[src/rtl/hazard_ctrl_if.sv]
// ---------------------------------------------------------------------------
// hazard_ctrl_if
// Groups the signals that pass between the ID-stage hazard controller and the
// rest of the pipeline.
//   master : pipeline side. Drives the ID/EX operand fields, the branch
//            resolution and the data-memory handshake. Receives the bubble,
//            stall, flush, freeze and error controls.
//   slave  : hazard_ctrl side, with the opposite directions.
// Inputs into the controller:
//   IFID_Op_i[6:0], IFID_RS1_i[4:0], IFID_RS2_i[4:0], IDEX_MemRead_i,
//   IDEX_RD_i[4:0], Branch_taken_i, DMem_req_i, DMem_ack_i
// Outputs from the controller:
//   Noop_o, Stall_o, PCWrite_o, Flush_o, MemStall_o, Err_o
// ---------------------------------------------------------------------------
interface hazard_ctrl_if;
  logic [6:0] IFID_Op_i;
  logic [4:0] IFID_RS1_i;
  logic [4:0] IFID_RS2_i;
  logic       IDEX_MemRead_i;
  logic [4:0] IDEX_RD_i;
  logic       Branch_taken_i;
  logic       DMem_req_i;
  logic       DMem_ack_i;
  logic       Noop_o;
  logic       Stall_o;
  logic       PCWrite_o;
  logic       Flush_o;
  logic       MemStall_o;
  logic       Err_o;

  modport master (
    output IFID_Op_i, IFID_RS1_i, IFID_RS2_i, IDEX_MemRead_i, IDEX_RD_i,
           Branch_taken_i, DMem_req_i, DMem_ack_i,
    input  Noop_o, Stall_o, PCWrite_o, Flush_o, MemStall_o, Err_o
  );

  modport slave (
    input  IFID_Op_i, IFID_RS1_i, IFID_RS2_i, IDEX_MemRead_i, IDEX_RD_i,
           Branch_taken_i, DMem_req_i, DMem_ack_i,
    output Noop_o, Stall_o, PCWrite_o, Flush_o, MemStall_o, Err_o
  );
endinterface

[src/rtl/hazard_ctrl.sv]
// ---------------------------------------------------------------------------
// hazard_ctrl
// Hazard and stall controller for the 5-stage RISC-V pipeline. Injects a
// bubble on a load-use hazard, freezes the whole pipe while a data-memory
// access is outstanding, and flushes IF/ID on a taken branch resolved in ID.
// Every control output is combinational from the inputs and the current
// state; only the wait FSM, the wait counter and the error flag are stored.
//
// Parameters:
//   TIMEOUT : MEM_WAIT cycles without ack before Err_o sets (default 255)
//   CNT_W   : wait counter width, 2**CNT_W must exceed TIMEOUT (default 8)
// Ports:
//   clk_i   : clock, rising edge
//   rst_i   : asynchronous active-low reset
//   bus     : hazard_ctrl_if.slave (ID/EX operands, branch, memory handshake
//             in; Noop/Stall/PCWrite/Flush/MemStall/Err out)
// Optional feature, macro HAZARD_PERF_CNT_EN:
//   StallCnt_o[31:0] : saturating count of cycles with Stall_o=1
//   FlushCnt_o[31:0] : saturating count of cycles with Flush_o=1
// ---------------------------------------------------------------------------
module hazard_ctrl #(
  parameter int unsigned TIMEOUT = 255,
  parameter int unsigned CNT_W   = 8
) (
  input  logic          clk_i,
  input  logic          rst_i,
  hazard_ctrl_if.slave  bus
`ifdef HAZARD_PERF_CNT_EN
  ,
  output logic [31:0]   StallCnt_o,
  output logic [31:0]   FlushCnt_o
`endif
);

  localparam logic [0:0] RUN      = 1'b0;
  localparam logic [0:0] MEM_WAIT = 1'b1;

  localparam logic [CNT_W-1:0] TIMEOUT_C = CNT_W'(TIMEOUT);

  logic [0:0]       state_q, state_d;
  logic [CNT_W-1:0] wait_cnt_q, wait_cnt_d;
  logic             err_q, err_d;

  logic uses_rs1;
  logic uses_rs2;
  logic lu;
  logic mem_stall;
  logic noop;
  logic stall;
  logic pc_write;
  logic flush;

  // -------------------------------------------------------------------------
  // Load-use detection. Only the opcodes that actually read a source operand
  // may match; x0 is hard-wired zero so it never carries a dependency.
  // -------------------------------------------------------------------------
  always_comb begin
    uses_rs1 = bus.IFID_Op_i inside {7'd51, 7'd19, 7'd3, 7'd35, 7'd99};
    uses_rs2 = bus.IFID_Op_i inside {7'd51, 7'd35, 7'd99};
    lu = bus.IDEX_MemRead_i && (bus.IDEX_RD_i != 5'd0) &&
         ((uses_rs1 && (bus.IDEX_RD_i == bus.IFID_RS1_i)) ||
          (uses_rs2 && (bus.IDEX_RD_i == bus.IFID_RS2_i)));
  end

  // A request acked in the same cycle never stalls; otherwise the pipe is
  // frozen from the request cycle until (not including) the ack cycle.
  always_comb begin
    mem_stall = ((state_q == RUN) && bus.DMem_req_i && !bus.DMem_ack_i) ||
                ((state_q == MEM_WAIT) && !bus.DMem_ack_i);
  end

  // -------------------------------------------------------------------------
  // Wait FSM, timeout counter and sticky error flag.
  // -------------------------------------------------------------------------
  always_comb begin
    state_d    = state_q;
    wait_cnt_d = wait_cnt_q;
    err_d      = err_q;
    case (state_q)
      RUN: begin
        if (bus.DMem_req_i && !bus.DMem_ack_i) begin
          state_d    = MEM_WAIT;
          wait_cnt_d = '0;
        end
      end
      MEM_WAIT: begin
        if (bus.DMem_ack_i) begin
          state_d = RUN;
        end else begin
          if (wait_cnt_q != TIMEOUT_C) begin
            wait_cnt_d = wait_cnt_q + 1'b1;
          end
          // The FSM keeps waiting after a timeout; only the flag records it.
          if (wait_cnt_d == TIMEOUT_C) begin
            err_d = 1'b1;
          end
        end
      end
      default: begin
        state_d = RUN;
      end
    endcase
  end

  always_ff @(posedge clk_i or negedge rst_i) begin
    if (!rst_i) begin
      state_q    <= RUN;
      wait_cnt_q <= '0;
      err_q      <= 1'b0;
    end else begin
      state_q    <= state_d;
      wait_cnt_q <= wait_cnt_d;
      err_q      <= err_d;
    end
  end

  // -------------------------------------------------------------------------
  // Output priority: memory freeze > load-use bubble > branch flush > run.
  // A bubble is pointless while the whole pipe is frozen, and a branch that
  // coincides with a load-use is ignored because its operands are stale.
  // While reset is held the decoder is forced to emit NOPs and the PC holds.
  // -------------------------------------------------------------------------
  always_comb begin
    noop     = 1'b0;
    stall    = 1'b0;
    pc_write = 1'b1;
    flush    = 1'b0;
    if (!rst_i) begin
      noop     = 1'b1;
      pc_write = 1'b0;
    end else if (mem_stall) begin
      stall    = 1'b1;
      pc_write = 1'b0;
    end else if (lu) begin
      noop     = 1'b1;
      stall    = 1'b1;
      pc_write = 1'b0;
    end else if (bus.Branch_taken_i) begin
      flush    = 1'b1;
    end
  end

  assign bus.Noop_o     = noop;
  assign bus.Stall_o    = stall;
  assign bus.PCWrite_o  = pc_write;
  assign bus.Flush_o    = flush;
  assign bus.MemStall_o = rst_i && mem_stall;
  assign bus.Err_o      = err_q;

`ifdef HAZARD_PERF_CNT_EN
  // -------------------------------------------------------------------------
  // Saturating performance counters.
  // -------------------------------------------------------------------------
  logic [31:0] stall_cnt_q, stall_cnt_d;
  logic [31:0] flush_cnt_q, flush_cnt_d;

  always_comb begin
    stall_cnt_d = stall_cnt_q;
    flush_cnt_d = flush_cnt_q;
    if (stall && (stall_cnt_q != 32'hFFFF_FFFF)) begin
      stall_cnt_d = stall_cnt_q + 32'd1;
    end
    if (flush && (flush_cnt_q != 32'hFFFF_FFFF)) begin
      flush_cnt_d = flush_cnt_q + 32'd1;
    end
  end

  always_ff @(posedge clk_i or negedge rst_i) begin
    if (!rst_i) begin
      stall_cnt_q <= '0;
      flush_cnt_q <= '0;
    end else begin
      stall_cnt_q <= stall_cnt_d;
      flush_cnt_q <= flush_cnt_d;
    end
  end

  assign StallCnt_o = stall_cnt_q;
  assign FlushCnt_o = flush_cnt_q;
`endif

endmodule
[src/flat_wrapper.sv]
// flat-port wrapper written by rule: the top's interface ports become plain ports
module hazard_ctrl_flat 
#(
  parameter int unsigned TIMEOUT = 255,
  parameter int unsigned CNT_W   = 8
)
  (clk_i, rst_i, bus_IFID_Op_i, bus_IFID_RS1_i, bus_IFID_RS2_i, bus_IDEX_MemRead_i, bus_IDEX_RD_i, bus_Branch_taken_i, bus_DMem_req_i, bus_DMem_ack_i, bus_Noop_o, bus_Stall_o, bus_PCWrite_o, bus_Flush_o, bus_MemStall_o, bus_Err_o);
  hazard_ctrl_if bus_i ();
  input  logic clk_i;
  input  logic rst_i;
  input wire logic [$bits(bus_i.IFID_Op_i)-1:0] bus_IFID_Op_i;
  input wire logic [$bits(bus_i.IFID_RS1_i)-1:0] bus_IFID_RS1_i;
  input wire logic [$bits(bus_i.IFID_RS2_i)-1:0] bus_IFID_RS2_i;
  input wire logic [$bits(bus_i.IDEX_MemRead_i)-1:0] bus_IDEX_MemRead_i;
  input wire logic [$bits(bus_i.IDEX_RD_i)-1:0] bus_IDEX_RD_i;
  input wire logic [$bits(bus_i.Branch_taken_i)-1:0] bus_Branch_taken_i;
  input wire logic [$bits(bus_i.DMem_req_i)-1:0] bus_DMem_req_i;
  input wire logic [$bits(bus_i.DMem_ack_i)-1:0] bus_DMem_ack_i;
  output wire logic [$bits(bus_i.Noop_o)-1:0] bus_Noop_o;
  output wire logic [$bits(bus_i.Stall_o)-1:0] bus_Stall_o;
  output wire logic [$bits(bus_i.PCWrite_o)-1:0] bus_PCWrite_o;
  output wire logic [$bits(bus_i.Flush_o)-1:0] bus_Flush_o;
  output wire logic [$bits(bus_i.MemStall_o)-1:0] bus_MemStall_o;
  output wire logic [$bits(bus_i.Err_o)-1:0] bus_Err_o;
  assign bus_i.IFID_Op_i = bus_IFID_Op_i;
  assign bus_i.IFID_RS1_i = bus_IFID_RS1_i;
  assign bus_i.IFID_RS2_i = bus_IFID_RS2_i;
  assign bus_i.IDEX_MemRead_i = bus_IDEX_MemRead_i;
  assign bus_i.IDEX_RD_i = bus_IDEX_RD_i;
  assign bus_i.Branch_taken_i = bus_Branch_taken_i;
  assign bus_i.DMem_req_i = bus_DMem_req_i;
  assign bus_i.DMem_ack_i = bus_DMem_ack_i;
  assign bus_Noop_o = bus_i.Noop_o;
  assign bus_Stall_o = bus_i.Stall_o;
  assign bus_PCWrite_o = bus_i.PCWrite_o;
  assign bus_Flush_o = bus_i.Flush_o;
  assign bus_MemStall_o = bus_i.MemStall_o;
  assign bus_Err_o = bus_i.Err_o;
  hazard_ctrl #(.TIMEOUT(TIMEOUT), .CNT_W(CNT_W)) u_core (.clk_i(clk_i), .rst_i(rst_i), .bus(bus_i));
endmodule
[config.mk]
export PLATFORM = asap7
export DESIGN_NAME = hazard_ctrl_flat
export DESIGN_NICKNAME = d
export VERILOG_FILES = /design/src/rtl/hazard_ctrl_if.sv /design/src/rtl/hazard_ctrl.sv /design/src/flat_wrapper.sv
export SDC_FILE = /design/constraint.sdc
export NUM_CORES = 1
export LEC_CHECK = 0
export BUFFER_PORTS_ARGS = -buffer_cell BUFx2_ASAP7_75t_R
export CAP_MARGIN = 20
export CORE_UTILIZATION = 35
export CORNER = WC
export DETAILED_ROUTE_END_ITERATION = 16
export GPL_ROUTABILITY_DRIVEN = 0
export PLACE_DENSITY = 0.61
export SLEW_MARGIN = 20
export SYNTH_ARGS = -nofsm -noshare
export SYNTH_HDL_FRONTEND = slang
export SYNTH_SLANG_ARGS = --single-unit
[constraint.sdc]
# times in ps, capacitances in fF
create_clock -name clk_i -period 530 [get_ports clk_i]
set_clock_uncertainty 15 [all_clocks]
set_input_delay 26.5 -clock clk_i [delete_from_list [all_inputs] [get_ports clk_i]]
set_output_delay 26.5 -clock clk_i [all_outputs]
set_load 2 [all_outputs]
==> run_results.csv <==
group,metric,value,unit
clocking,post_cts.repair.setup_buffers,0,
pwr,pwr-share-clk,25.4,%
hold_path,min_path_type,"input port to asynchronous set/reset pin",
floorplanning,starting_density_of_the_core,36.5,%
synthesis,yosys.area_share.xor_xnor,12.1,%
synthesis,syn-cell-area,13.2,um^2
synthesis,yosys.cell_types.count,32,
placed_design,hpwl,232,um
clocking,cts_made_buffers,3,
synthesis,synth_simple_gate_area_share,22.9,%
routing,drcViolationCount,0,
pwr,power.share.sequential,32.3,%
sta,pin_slew_with_the_least_headroom_to_its_limit,111,ps
pwr,leakagePower,169,nW
clocking,clock-root-buffer,"BUFx2_ASAP7_75t_R",
layout,final_common_cell,"BUFx2_ASAP7_75t_R",
synthesis,synthesized_area_fraction_occupied_by_ao_oa_aoi_and_oai_cells,28.4,%
sta,final_hold_viol_count,0,
sta,final_critical_period,448,ps
layout,ratio_of_cells_with_drive_above_1_in_the_final_layout,46.9,%
synthesis,yosys_most_used_dff,"DFFASRHQNx1_ASAP7_75t_R",
layout,n_antenna_cell,0,
synthesis,synth-seq-area-share,28.6,%
critical_path,cp.required,489,ps
pwr,netSwitchingPower,0.0000148,W
clocking,worst_skew_late_latency,57,ps
critical_path,startpoint_class,"register",
critical_path,cp_max_fo,7,
critical_path,cp.arrival,407,ps
critical_path,timing.critical_path.cells,"AO21x1 -> INVx1 -> AND2x2 -> AO21x1 -> BUFx2",
placed_design,placement.io_buffers,33,
floorplanning,floorplan.die.width,8.15,um
sta,setup_viol,0,
layout,most-common-layout-cells,"BUFx2_ASAP7_75t_R (41), INVx1_ASAP7_75t_R (12), AO21x1_ASAP7_75t_R (11)",
sta,setup_total_negative_slack,0,ps
floorplanning,design.portCount,34,
global_routing,grt_use_total,5.38,%
global_routing,first_pass_grt_wire_length,465,um
pwr,p_total,0.0000402,W
synthesis,post_synth.cell_area_avg,0.132,um^2
routing,drt-wirelength-per-cell,1.49,um
global_routing,via_count_of_the_first_global_routing_pass,1105,
floorplanning,number_of_placement_rows,22,
routing,number_of_iterations_in_the_first_detailed_routing_pass,3,
sta,min_period_over_period,84.6,%
routing,vias_per_cell,5.71,
clocking,cts_sinks,10,
pwr,switching_share,36.8,%
sta,grt_setup_unrepaired,"no",
critical_path,critPathKind,"register to output pin",
synthesis,ys_async_sr_fraction,100,%
clocking,tritoncts,"built",
clocking,clk_pin_slew,29,ps
flow_run,drv.max_cap_violation_count,0,
layout,nFillCells,195,
clocking,deepest_clock_path_buffer_count,2,
pwr,pwr_density_cell,2310,mW/mm^2
synthesis,total_of_flip_flops_plus_latches_after_synthesis,10,
global_routing,grt_remaining_overflow,0,
pwr,power_report.internal_total,0.0000252,W
routing,detailedRoute.firstIterationViolations,33,
critical_path,critical_path.slowest_cell,"DFFASRHQNx1_ASAP7_75t_R",
floorplanning,floorplan.core_area,36.2,um^2
floorplanning,dieArea,66.4,um^2
run_status,status,"completed",
placed_design,dp_cells,183,
critical_path,worst_path_largest_cell_delay,101,ps
sta,clock.fmax,2.23,GHz
synthesis,synth_comb_area_leader,"compound AO/OA/AOI/OAI gates",
sta,max_slew_margin_vs_limit,65.4,%
pwr,comb_power_share,42.3,%
critical_path,r2r_cells,4,
routing,routed_wirelength,281,um
sta,max_slew_violation_total_from_the_final_report,0,
layout,area_delta_synth_final,31.6,%
clocking,htreeDepth,1,
routing,detail-route-antenna-nets,0,
synthesis,yosys.area_share.adder,0,%
critical_path,endpoint_kind,"output pin",
pwr,peakVddDrop,0.633,mV
global_routing,grt_start_max_net_pins,11,
synthesis,synthesized_instance_count,100,
synthesis,synthesis.yosys.warnings,1,
floorplanning,die_y,8.15,um
layout,final_cell_count_without_fillers,189,
layout,num-nets-final,175,
critical_path,cp_common_cell,"AO21x1_ASAP7_75t_R",
routing,dr_total_vias,1079,
-- metal layers --
layer,share of wire [%],global-route usage [%],wire [um],up-vias
M1,-,-,-,440
M2,35,10.0,99,566
M3,48,10.7,134,52
M4,8.2,2.23,23,21
M5,8.2,3.51,23,0
M6,0,0,0,0
M7,0,0,0,-
-- power groups by stage --
stage	clock network [W]	logic [W]	registers, W
after floorplan	0	0.0000127	0.0000128
after global placement	0	0.0000166	0.0000133
after detailed placement	0	0.0000167	0.0000133
after CTS	0.0000104	0.0000171	0.0000130
after global routing	0.0000110	0.0000178	0.0000131
final	0.0000102	0.0000170	0.0000130
-- final cells by class --
type / count / area [um^2] / share of cell area, %
clock buffer: 3 / 0.219 / 1.26
inverter: 12 / 0.525 / 3.01
multi-input combinational: 72 / 8.40 / 48.2
sequential: 10 / 3.79 / 21.8
tap: 44 / 1.28 / 7.36
tie: 10 / 0.437 / 2.51
timing repair buffer: 38 / 2.77 / 15.9
-- through the flow --
stage / cell area (um^2) / hold WS, ps / worst slack, ps / utilization, %
after floorplan: 13.6 / -16.7 / 113 / -
after global placement: 17.0 / 27.4 / 101 / 46.9
after detailed placement: 17.0 / 27.6 / 96.4 / 46.9
after CTS: 17.4 / 14.6 / 80.8 / 48.1
after global routing: 17.4 / 13.2 / 61.3 / 48.1
final: 17.4 / 16.4 / 81.6 / 48.1
-- timing repair --
action	CTS	global route
hold buffers	3	0
endpoints found under the hold margin	11	0
resized for setup	0	0
-- cell families (layout without fill, tap and decap cells) --
group	Yosys count	after routing
buffers and inverters	17	53
and+or+nand+nor	30	30
other	1	10
AOI/OAI and AO/OA	32	32
DFF	10	10
xor gates and xnor gates	10	10
-- worst max-delay path: cells and delay by family, from the launching register on --
kind            cells  cell delay [ps]
compound gates      2               92
buf+inv             2              103
flops               1              101
simple gates        1               52
-- synth_stat cells, types with 2 or more instances --
cell,n,area share [%]
NOR2x1_ASAP7_75t_R,4,2.6
AOI22x1_ASAP7_75t_R,2,2.2
OR4x2_ASAP7_75t_R,5,4.4
AO21x1_ASAP7_75t_R,11,7.3
AND3x1_ASAP7_75t_R,3,2.0
OR5x1_ASAP7_75t_R,3,2.6
XNOR2x2_ASAP7_75t_R,3,3.6
XOR2x2_ASAP7_75t_R,7,8.5
NAND2x1_ASAP7_75t_R,3,2.0
BUFx2_ASAP7_75t_R,3,1.7
AOI21x1_ASAP7_75t_R,4,3.5
OR3x1_ASAP7_75t_R,3,2.0
DFFASRHQNx1_ASAP7_75t_R,10,29
INVx1_ASAP7_75t_R,12,4.0
AND2x2_ASAP7_75t_R,3,2.0
OA21x2_ASAP7_75t_R,3,2.3
OAI21x1_ASAP7_75t_R,5,4.4
OR4x1_ASAP7_75t_R,2,1.5
-- state kept, by name (all words and copies together) (netlist names) --
signal	cells
u_core.state_q	1
u_core.bus.Err_o	1
u_core.wait_cnt_q	8
-- final timing paths --
| kind | start | to | slack (ps) |
|---|---|---|---|
| worst min register to register | u_core.bus.Err_o | u_core.bus.Err_o | 66 |
| max in group asynchronous | rst_i | u_core.state_q | 454 |
| worst max-delay path | u_core.state_q | bus_Stall_o | 82 |
| worst max register to register | u_core.wait_cnt_q[4] | u_core.wait_cnt_q[2] | 94 |
| worst min-delay path | rst_i | u_core.bus.Err_o | 16 |
| min in group clk_i | bus_DMem_ack_i | u_core.wait_cnt_q[1] | 16 |
(Power assumes the default switching activity.)
